--- src/rtl/round_sequencer.sv ---
// round_sequencer: per-round game controller (idle, ready countdown, timed play, result hold); STREAK_BONUS_EN adds the win-streak bonus
module round_sequencer #(
    parameter int READY_SECS  = 5,
    parameter int SLICES      = 10,
    parameter int MAX_DIFF    = 9,
    parameter int RESULT_SECS = 3,
    parameter int SCORE_W     = 8
) (
    input  logic               secclk,
    input  logic               resetn,
    input  logic               start,
    input  logic [3:0]         difficulty,
    input  logic               guess_valid,
    input  logic               guess_correct,
    output logic [1:0]         phase,
    output logic [2:0]         countdown,
    output logic [4:0]         progress,
    output logic [SCORE_W-1:0] score,
    output logic               win,
    output logic               timeout,
    output logic [2:0]         streak
);
    localparam int SW1 = SCORE_W + 1;
    typedef enum logic [1:0] {IDLE, READY, PLAY, RESULT} state_t;
    state_t st;
    logic [7:0] timer, tnew, dq, pen, hold;
    logic [3:0] diff_q, dsel;
    logic [4:0] pnew;
    logic [SW1-1:0] sum;
    assign phase = st;
    // next-timer, progress slice, clamped difficulty and saturating score candidates
    always_comb begin
        dsel = (difficulty == 4'd0) ? 4'd1 : (difficulty > 4'(MAX_DIFF)) ? 4'(MAX_DIFF) : difficulty;
        dq   = {4'd0, diff_q};
        pen  = dq + 8'd1;
        tnew = guess_valid ? ((timer > pen) ? timer - pen : 8'd0) : timer - 8'd1;
        pnew = 5'((tnew + dq - 8'd1) / dq);
        sum  = {1'b0, score} + SW1'(progress) + SW1'(streak);
    end
    // round phase state machine with registered outputs
    always_ff @(posedge secclk or negedge resetn) begin
        if (!resetn) begin
            st        <= IDLE;
            countdown <= 3'(READY_SECS);
            progress  <= 5'(SLICES);
            score     <= '0;
            win       <= 1'b0;
            timeout   <= 1'b0;
            timer     <= 8'd0;
            diff_q    <= 4'd1;
            hold      <= 8'd0;
        end else begin
            case (st)
                IDLE: if (start) begin
                    diff_q    <= dsel;
                    countdown <= 3'(READY_SECS);
                    win       <= 1'b0;
                    timeout   <= 1'b0;
                    st        <= READY;
                end
                READY: begin
                    countdown <= countdown - 3'd1;
                    if (countdown == 3'd1) begin
                        timer    <= 8'(SLICES) * dq;
                        progress <= 5'(SLICES);
                        st       <= PLAY;
                    end
                end
                PLAY: if (guess_valid && guess_correct) begin
                    win   <= 1'b1;
                    score <= sum[SCORE_W] ? '1 : sum[SCORE_W-1:0];
                    st    <= RESULT;
                end else begin
                    timer    <= tnew;
                    progress <= pnew;
                    if (tnew == 8'd0) begin
                        timeout <= 1'b1;
                        st      <= RESULT;
                    end
                end
                RESULT: if (hold == 8'(RESULT_SECS - 1)) begin
                    hold      <= 8'd0;
                    countdown <= 3'(READY_SECS);
                    st        <= IDLE;
                end else begin
                    hold <= hold + 8'd1;
                end
            endcase
        end
    end
`ifdef STREAK_BONUS_EN
    // consecutive-win counter: saturating increment on a win, cleared by a timeout
    always_ff @(posedge secclk or negedge resetn) begin
        if (!resetn)
            streak <= 3'd0;
        else if (st == PLAY && guess_valid && guess_correct)
            streak <= (streak == 3'd7) ? streak : streak + 3'd1;
        else if (st == PLAY && tnew == 8'd0)
            streak <= 3'd0;
    end
`else
    assign streak = 3'd0;
`endif
endmodule

--- config.mk ---
export PLATFORM = ihp-sg13g2
export DESIGN_NAME = round_sequencer
export DESIGN_NICKNAME = d
export VERILOG_FILES = /design/src/rtl/round_sequencer.sv
export SDC_FILE = /design/constraint.sdc
export NUM_CORES = 1
export LEC_CHECK = 0
export BUFFER_PORTS_ARGS = -buffer_cell sg13g2_buf_2
export CAP_MARGIN = 20
export CORE_MARGIN = 17
export CORE_UTILIZATION = 50
export DETAILED_ROUTE_END_ITERATION = 8
export GPL_TIMING_DRIVEN = 0
export PLACE_DENSITY = 0.67
export SYNTH_ARGS = -nofsm -noshare
export SYNTH_HDL_FRONTEND = slang
export SYNTH_SLANG_ARGS = --single-unit
export TNS_END_PERCENT = 10
--- constraint.sdc ---
create_clock -name secclk -period 19 [get_ports secclk]
set_input_delay 3.8 -clock secclk [delete_from_list [all_inputs] [get_ports secclk]]
set_output_delay 3.8 -clock secclk [all_outputs]
set_load 0.03 [all_outputs]
--- ihp-sg13g2_excerpts/config.mk ---
# Excerpt of ihp-sg13g2/config.mk
# The design's config.mk overrides what is set with ?=.
export DONT_USE_CELLS += \
sg13g2_lgcp_1 \
sg13g2_sighold \
sg13g2_slgcp_1 \
sg13g2_dfrbp_2
export IO_PLACER_V ?= Metal2
export IO_PLACER_H ?= Metal3
export MIN_ROUTING_LAYER    ?= Metal2
export MAX_ROUTING_LAYER    ?= Metal5
--- ihp-sg13g2_excerpts/tech.lef ---
# Excerpt of ihp-sg13g2/lef/sg13g2_tech.lef
LAYER Metal1
  TYPE ROUTING ;
  DIRECTION HORIZONTAL ;
  PITCH 0.42 ;
  WIDTH 0.16 ;
END Metal1
LAYER Metal2
  TYPE ROUTING ;
  DIRECTION VERTICAL ;
  PITCH 0.48 ;
  WIDTH 0.20 ;
END Metal2
LAYER Metal3
  TYPE ROUTING ;
  DIRECTION HORIZONTAL ;
  PITCH 0.42 ;
  WIDTH 0.20 ;
END Metal3
LAYER Metal4
  TYPE ROUTING ;
  DIRECTION VERTICAL ;
  PITCH 0.48 ;
  WIDTH 0.20 ;
END Metal4
LAYER Metal5
  TYPE ROUTING ;
  DIRECTION HORIZONTAL ;
  PITCH 0.42 ;
  WIDTH 0.20 ;
END Metal5
# Excerpt of ihp-sg13g2/lef/sg13g2_stdcell.lef
SITE CoreSite
  CLASS CORE ;
  SIZE 0.48 BY 3.78 ;
END CoreSite
--- ihp-sg13g2_excerpts/setRC.tcl ---
# Excerpt of ihp-sg13g2/setRC.tcl
# Resistance in kohm and capacitance in pF, per um of wire. Final timing uses extracted values instead.
set_layer_rc -layer Metal2 -resistance 2.53519E-03 -capacitance 1.69121E-04
set_layer_rc -layer Metal3 -resistance 1.54329E-03 -capacitance 1.82832E-04
set_layer_rc -layer Metal4 -resistance 6.31424E-04 -capacitance 1.66454E-04
set_layer_rc -layer Metal5 -resistance 6.84051E-04 -capacitance 8.57431E-05
set_wire_rc -signal -resistance 2.07259E-03 -capacitance 1.73072E-04
set_wire_rc -clock -resistance 2.48603E-03 -capacitance 1.44812E-04
--- ihp-sg13g2_excerpts/cells.lib ---
/* Excerpt of the cell library that the flow read, with its values unchanged. It holds, for a
   selection of cell families, the type with the most instances after synthesis. It also covers part
   of the worst setup path after synthesis. Some of that path's arcs have their delay table, in
   full. Further tables are examples, with their first few index points only. Other cells,
   attributes and tables are omitted. */
/* ihp-sg13g2/lib/sg13g2_stdcell_typ_1p20V_25C.lib */
library (sg13g2_stdcell_typ_1p20V_25C) {
  delay_model : table_lookup;
  capacitive_load_unit (1,pf);
  leakage_power_unit : "1pW";
  time_unit : "1ns";
  voltage_unit : "1V";
  nom_temperature : 25;
  nom_voltage : 1.2;
  operating_conditions (sg13g2_stdcell_typ_1p20V_25C) {
    process : 1;
    temperature : 25;
    voltage : 1.2;
  }
  power_lut_template (POWER_7x7ds1) {
    variable_1 : input_transition_time;
    variable_2 : total_output_net_capacitance;
  }
  lu_table_template (TIMING_DELAY_7x7ds1) {
    variable_1 : input_net_transition;
    variable_2 : total_output_net_capacitance;
  }
  cell (sg13g2_a21oi_1) {
    area : 9.072;
    cell_leakage_power : 114.477;
    pin (Y) {
      direction : "output";
      function : "!((A1*A2)+B1)";
      internal_power () {
        related_pin : "B1";
        rise_power (POWER_7x7ds1) {
          index_1 ("0.0186, 0.0966");
          index_2 ("0.001, 0.0234");
          values ( \
            "0.00220478, 0.00264468", \
            "0.00214634, 0.00240001" \
          );
        }
      }
    }
    pin (A1) {
      direction : "input";
      capacitance : 0.00301392;
    }
    pin (A2) {
      direction : "input";
      capacitance : 0.00304949;
    }
    pin (B1) {
      direction : "input";
      capacitance : 0.00287829;
    }
  }
  cell (sg13g2_and4_1) {
    area : 14.5152;
    pin (X) {
      direction : "output";
      function : "(A*B*C*D)";
      timing () {
        related_pin : "D";
        timing_sense : positive_unate;
        timing_type : combinational;
        cell_rise (TIMING_DELAY_7x7ds1) {
          index_1 ("0.0186, 0.0966, 0.174, 0.3294, 0.6408, 1.263, 2.5074");
          index_2 ("0.001, 0.0234, 0.039, 0.0648, 0.108, 0.18, 0.3");
          values ( \
            "0.139669, 0.222515, 0.268042, 0.340424, 0.460277, 0.659686, 0.992166", \
            "0.167619, 0.250848, 0.296248, 0.368772, 0.488779, 0.688332, 1.02136", \
            "0.188147, 0.272422, 0.317811, 0.390374, 0.51056, 0.710065, 1.04319", \
            "0.219707, 0.306693, 0.352879, 0.425586, 0.545731, 0.74549, 1.07782", \
            "0.266848, 0.358678, 0.406037, 0.478739, 0.599117, 0.799065, 1.13135", \
            "0.328531, 0.433812, 0.482444, 0.556144, 0.67682, 0.876498, 1.209", \
            "0.406744, 0.535035, 0.590055, 0.667628, 0.790693, 0.991839, 1.32368" \
          );
        }
      }
    }
    pin (A) {
      direction : "input";
      capacitance : 0.00236977;
    }
    pin (B) {
      direction : "input";
      capacitance : 0.00249579;
    }
    pin (C) {
      direction : "input";
      capacitance : 0.00249119;
    }
    pin (D) {
      direction : "input";
      capacitance : 0.00249915;
    }
  }
  cell (sg13g2_buf_1) {
    area : 7.2576;
    cell_leakage_power : 110.317;
    pin (X) {
      direction : "output";
      function : "A";
    }
    pin (A) {
      direction : "input";
      capacitance : 0.00226339;
    }
  }
  cell (sg13g2_nand2_1) {
    area : 7.2576;
    cell_leakage_power : 81.2456;
    pin (Y) {
      direction : "output";
      function : "!(A*B)";
      internal_power () {
        related_pin : "B";
        rise_power (POWER_7x7ds1) {
          index_1 ("0.0186, 0.0966, 0.174");
          index_2 ("0.001, 0.0234, 0.039");
          values ( \
            "0.00191815, 0.00206323, 0.00203896", \
            "0.00176814, 0.00192937, 0.00193448", \
            "0.00188254, 0.00186873, 0.00190522" \
          );
        }
      }
    }
    pin (A) {
      direction : "input";
      capacitance : 0.00288593;
    }
    pin (B) {
      direction : "input";
      capacitance : 0.00297812;
    }
  }
  cell (sg13g2_nor2_1) {
    area : 7.2576;
    cell_leakage_power : 82.9235;
    pin (Y) {
      direction : "output";
      function : "!(A+B)";
    }
    pin (A) {
      direction : "input";
      capacitance : 0.00304068;
    }
    pin (B) {
      direction : "input";
      capacitance : 0.00291906;
    }
  }
  cell (sg13g2_nor2b_2) {
    area : 12.7008;
    pin (Y) {
      direction : "output";
      function : "!(A+!B_N)";
      timing () {
        related_pin : "B_N";
        timing_sense : positive_unate;
        timing_type : combinational;
        cell_rise (TIMING_DELAY_7x7ds1) {
          index_1 ("0.0186, 0.0966, 0.174, 0.3294, 0.6408, 1.263, 2.5074");
          index_2 ("0.001, 0.0468, 0.078, 0.1296, 0.216, 0.36, 0.6");
          values ( \
            "0.0785573, 0.213982, 0.30378, 0.452294, 0.700361, 1.11411, 1.80351", \
            "0.116584, 0.252127, 0.34221, 0.490906, 0.739416, 1.15316, 1.84362", \
            "0.14183, 0.278166, 0.368214, 0.51686, 0.765546, 1.17908, 1.86885", \
            "0.178896, 0.316831, 0.406917, 0.555457, 0.803968, 1.21797, 1.90772", \
            "0.230183, 0.372619, 0.462722, 0.611102, 0.859727, 1.27363, 1.96328", \
            "0.299348, 0.451771, 0.541562, 0.690273, 0.938432, 1.35275, 2.04218", \
            "0.39223, 0.563752, 0.653312, 0.801278, 1.05065, 1.46385, 2.15312" \
          );
        }
      }
    }
    pin (A) {
      direction : "input";
      capacitance : 0.00567165;
    }
    pin (B_N) {
      direction : "input";
      capacitance : 0.00268047;
    }
  }
  cell (sg13g2_o21ai_1) {
    area : 9.072;
    cell_leakage_power : 126.64;
    pin (Y) {
      direction : "output";
      function : "!((A1+A2)*B1)";
    }
    pin (A1) {
      direction : "input";
      capacitance : 0.00337155;
    }
    pin (A2) {
      direction : "input";
      capacitance : 0.0033406;
    }
    pin (B1) {
      direction : "input";
      capacitance : 0.00320963;
    }
  }
}
Cells and area after synthesis, for the excerpt's cell types
Instances and area: nand2_1 (count 76, area 551.6 µm²); nor2_1 (count 71, area 515.3 µm²); a21oi_1 (count 63, area 571.5 µm²); o21ai_1 (count 60, area 544.3 µm²); buf_1 (count 42, area 304.8 µm²); and4_1 (count 4, area 58.1 µm²); nor2b_2 (count 1, area 12.7 µm²); other types (34) (count 422, area 6353.5 µm²); total (count 739, area 8911.8 µm²).

Cell delays on the worst setup path before layout
Ideal clock, no wire load.

Path kind: input port to flip-flop. Arrival at the input port: 3.8000 ns.

Arcs: buf_2 (arc A to X, transitions rise to rise, input slew 0.0000 ns, fanout 9, load 0.0259 pF, arc delay 0.0851 ns, arrival at the output 3.8851 ns); inv_1 (arc A to Y, transitions rise to fall, input slew 0.0629 ns, fanout 5, load 0.0148 pF, arc delay 0.0723 ns, arrival at the output 3.9573 ns); or3_1 (arc A to X, transitions fall to fall, input slew 0.0582 ns, fanout 2, load 0.0057 pF, arc delay 0.1624 ns, arrival at the output 4.1197 ns); nor2_1 (arc B to Y, transitions fall to rise, input slew 0.0426 ns, fanout 2, load 0.0062 pF, arc delay 0.0740 ns, arrival at the output 4.1937 ns); nand4_1 (arc D to Y, transitions rise to fall, input slew 0.0754 ns, fanout 3, load 0.0088 pF, arc delay 0.1647 ns, arrival at the output 4.3584 ns); a221oi_1 (arc B2 to Y, transitions fall to rise, input slew 0.1402 ns, fanout 3, load 0.0101 pF, arc delay 0.2316 ns, arrival at the output 4.5900 ns); and2_1 (arc A to X, transitions rise to rise, input slew 0.1999 ns, fanout 1, load 0.0087 pF, arc delay 0.1490 ns, arrival at the output 4.7390 ns); buf_8 (arc A to X, transitions rise to rise, input slew 0.0537 ns, fanout 7, load 0.0212 pF, arc delay 0.0808 ns, arrival at the output 4.8199 ns); and2_2 (arc B to X, transitions rise to rise, input slew 0.0257 ns, fanout 4, load 0.0124 pF, arc delay 0.1089 ns, arrival at the output 4.9288 ns); a22oi_1 (arc A2 to Y, transitions rise to fall, input slew 0.0476 ns, fanout 1, load 0.0022 pF, arc delay 0.0650 ns, arrival at the output 4.9937 ns); buf_1 (arc A to X, transitions fall to fall, input slew 0.0546 ns, fanout 4, load 0.0183 pF, arc delay 0.1109 ns, arrival at the output 5.1046 ns); xnor2_1 (arc B to Y, transitions fall to fall, input slew 0.0653 ns, fanout 2, load 0.0054 pF, arc delay 0.1095 ns, arrival at the output 5.2142 ns); (+13 left out); a221oi_1 (arc A1 to Y, transitions fall to rise, input slew 0.0356 ns, fanout 3, load 0.0117 pF, arc delay 0.2086 ns, arrival at the output 7.1999 ns); nand2_2 (arc B to Y, transitions rise to fall, input slew 0.2132 ns, fanout 3, load 0.0083 pF, arc delay 0.0972 ns, arrival at the output 7.2971 ns); a221oi_1 (arc B2 to Y, transitions fall to rise, input slew 0.0590 ns, fanout 4, load 0.0119 pF, arc delay 0.2198 ns, arrival at the output 7.5169 ns); and4_1 (arc D to X, transitions rise to rise, input slew 0.2166 ns, fanout 1, load 0.0035 pF, arc delay 0.2062 ns, arrival at the output 7.7230 ns); o21ai_1 (arc A1 to Y, transitions rise to fall, input slew 0.0425 ns, fanout 1, load 0.0024 pF, arc delay 0.0609 ns, arrival at the output 7.7839 ns); and4_1 (arc C to X, transitions fall to fall, input slew 0.0513 ns, fanout 1, load 0.0036 pF, arc delay 0.0959 ns, arrival at the output 7.8798 ns); buf_4 (arc A to X, transitions fall to fall, input slew 0.0268 ns, fanout 4, load 0.0139 pF, arc delay 0.0754 ns, arrival at the output 7.9552 ns); o21ai_1 (arc A2 to Y, transitions fall to rise, input slew 0.0261 ns, fanout 1, load 0.0027 pF, arc delay 0.0735 ns, arrival at the output 8.0287 ns); nor2b_2 (arc B_N to Y, transitions rise to rise, input slew 0.0655 ns, fanout 2, load 0.0103 pF, arc delay 0.1290 ns, arrival at the output 8.1577 ns); xnor2_1 (arc B to Y, transitions rise to rise, input slew 0.0671 ns, fanout 2, load 0.0082 pF, arc delay 0.1099 ns, arrival at the output 8.2677 ns); mux2_1 (arc S to X, transitions rise to fall, input slew 0.1151 ns, fanout 1, load 0.0029 pF, arc delay 0.1828 ns, arrival at the output 8.4504 ns); a221oi_1 (arc B1 to Y, transitions fall to rise, input slew 0.0370 ns, fanout 1, load 0.0014 pF, arc delay 0.1054 ns, arrival at the output 8.5558 ns).

Data arrival time: 8.5558 ns. Required time: 18.8618 ns. Path slack: 10.3060 ns.

==> out/results.txt <==
Post-placement cell area -> 9460 um^2
Worst-path fanout max -> 8
Outcome -> completed
Reg2reg start -> diff_q[2]
Total wire length -> 19.7 mm
Critical path class -> in2reg
Gpl congestion -> 0.493
Synth Instances -> 739
Core ar. -> 17100 um^2
Hold buffer count at cts -> 0
Flops & latches, synth -> 40
Largest net degree at the start of global routing -> 9
Setup TNS -> 0 ps
Clock sinks -> 40
GR Util Metal4 -> 0.0486%
DIE WIDTH -> 168 um
Initial antenna violation count -> 0
Primary FF master, synth -> dfrbpq_1
Mapped cell area -> 8910 um^2
CP Capture Type -> register
Hold Vio Cnt, Final -> 0
Fin crit share -> 52.3%
Multi-input logic area -> 6110 um^2
Hold Path End -> hold[6]
Post-Route Skew -> 3.71 ps
Final Hold Slack -> 287 ps
Ant diodes -> 0
Worst skew pair latency -> 220 ps
Hold Path Origin -> hold[6]
Via Count -> 5434
Measured slew at the worst slew-check pin -> 458 ps
Total GRT Usage -> 9.39%
Post-synthesis sequential area ratio -> 22.0%
CP max stage cell -> a221oi_1
Slew Viols, Final -> 0
N_taps -> 0
TritonCTS buffer count -> 9
First-pass GRT wire length -> 31.9 mm
TritonCTS clock tree -> done
Die height -> 168 um
Global Route Metal3 Usage -> 15.5%
# rows -> 34
Avg Cell Area, Syn -> 12.1 um^2
Reg clk slew, reported paths -> 40 ps
Share of layout cells above drive strength 1 -> 9.42%
# IOs -> 32
Number of I/O port buffers -> 27
Final Setup Violations -> 0
R2R Path End -> progress[0]
Clk Tree Root Cell -> buf_4
Antenna-violating nets left -> 0
DRT iter0 DRCs -> 419
CTS max path bufs -> 2
RSZ-0062 raised after global routing -> false
Fill cells -> 1025
Yosys warning count -> 1
Dpl hpwl -> 15.9 mm
Hold Path Class -> reg2reg
Die footprint -> 28100 um^2
Hold depth -> 1
Slew margin rel. -> 81.7%
Area growth syn-to-layout -> 7.63%
Crit path required time -> 19080 ps
Metal2 Use GR -> 22.8%
Count of different cell masters after synthesis -> 41
Arr. time, crit path -> 10010 ps
Drt first pass iters -> 5
Initial core utilization -> 52.2%
FF/Latch Area -> 1960 um^2
Total of max-cap violations -> 0
Fin crit period -> 9930 ps
PostCTS Resize Cnt -> 0
# nets final -> 828
R2r setup slk -> 12260 ps
Gr busiest metal -> Metal2
Worst Reg-to-Reg Cells -> 40
H-tree Lvls -> 3
DRC -> 0
Vias in the first global route -> 5290
WL per Instance -> 24.1 um
Congestion Overflow GR -> 0
Startpoint types -> input pin
Max incr delay on CP -> 300 ps
Pins over their fanout limit -> 0
Final instance area -> 9590 um^2
Post-CTS Setup Inserts -> 0
Drt via density -> 6.65
Fmax -> 101 MHz
## flip-flops by register name (all words and copies together) (netlist names)
signal     count
hold           8
score          8
timer          8
progress       5
diff_q         4
countdown      3
phase          2
timeout        1
win            1
## worst max path at each step
stage	endpoint	cells past startpoint	slack, ps	from
after detailed placement	progress[0]	42	9010	guess_valid
after floorplan	progress[0]	37	10310	guess_valid
after global routing	progress[0]	42	8610	guess_valid
after global placement	progress[0]	37	9490	guess_valid
final	progress[0]	42	9070	guess_valid
after CTS	progress[0]	42	9190	guess_valid
## layout by cell type (no fill, tap or decap), types with 6 or more instances in the layout
cell type and instances:
a22oi_1 13, inv_1 34, mux2_1 28, nand2b_1 23, o21ai_1 60, and2_1 28, buf_1 82, nand2_1 76
nand3_1 36, and3_1 14, nand4_1 15, a21o_1 19, a21oi_1 63, nor4_1 12, xnor2_1 31, nor2_1 71
nand3b_1 6, or3_1 8, buf_2 42, or2_1 12, a221oi_1 22, buf_4 15, dfrbpq_1 40, nor3_1 18
xor2_1 8, nor2b_1 10
## cell type report
class / instances / area share, %
Multi-Input combinational cell: 595 / 63.7
Sequential cell: 40 / 20.4
Buffer: 68 / 6.73
Timing Repair Buffer: 67 / 5.58
Inverter: 35 / 2.00
Clock buffer: 9 / 1.36
Tie cell: 3 / 0.227
## synthesized netlist by cell type, types with 3 or more instances
cell type | n | share of area, %
and2_1 | 28 | 2.9
dfrbpq_1 | 40 | 22
inv_1 | 34 | 2.1
nor3_1 | 18 | 1.8
buf_8 | 5 | 1.3
nor2b_1 | 10 | 1.0
and4_1 | 4 | 0.65
a22oi_1 | 13 | 1.6
and3_1 | 14 | 2.0
nor4_1 | 12 | 1.5
mux2_1 | 28 | 5.7
xnor2_1 | 31 | 5.0
buf_2 | 15 | 1.5
nand2b_1 | 23 | 2.3
a21oi_1 | 63 | 6.4
xor2_1 | 8 | 1.3
a21o_1 | 19 | 2.7
nor2_1 | 71 | 5.8
or2_1 | 12 | 1.2
nand3b_1 | 6 | 0.86
o21ai_1 | 60 | 6.1
nand4_1 | 15 | 1.8
or3_1 | 8 | 1.1
nor3_2 | 4 | 0.73
buf_4 | 6 | 0.98
buf_1 | 42 | 3.4
nand3_1 | 36 | 3.7
or4_1 | 3 | 0.49
nand2_1 | 76 | 6.2
a221oi_1 | 22 | 3.6
## worst max-delay path: cells and delay by family
| kind | cells | cell delay, ps |
|---|---|---|
| compound gates | 14 | 2030 |
| simple gates | 11 | 1790 |
| mux | 4 | 790 |
| buf+inv | 11 | 1320 |
| xor+xnor | 2 | 260 |
## stage by stage
step / setup WS, ps / util (%) / std cells
2_1_floorplan: 10310 / - / 741
3_3_place_gp: 9490 / 53.7 / 768
3_5_place_dp: 9010 / 55.4 / 808
4_1_cts: 9190 / 56.1 / 817
5_1_grt: 8610 / 56.1 / 817
6_report: 9070 / 56.1 / 817
## logic make-up (layout without fill, tap and decap cells)
family / count (synthesis) / count (layout) / synth area share [%]
AND/OR/NAND/NOR: 347 / 347 / 35.1
AO/OA/AOI/OAI: 179 / 179 / 20.7
buffers and inverters: 103 / 179 / 9.41
flip-flops: 40 / 40 / 22.0
XOR/XNOR: 39 / 39 / 6.35
multiplexers: 30 / 30 / 6.35
other: 1 / 3 / 0.0814
## metal layers
layer	routed length (um)	part of all wire, %
Metal2	9820	50
Metal3	9090	46
Metal4	742	3.8
Metal5	9	0.046
Power is not shown: default switching activity piles up to over one toggle a cycle in this logic, so the estimate is an artifact.
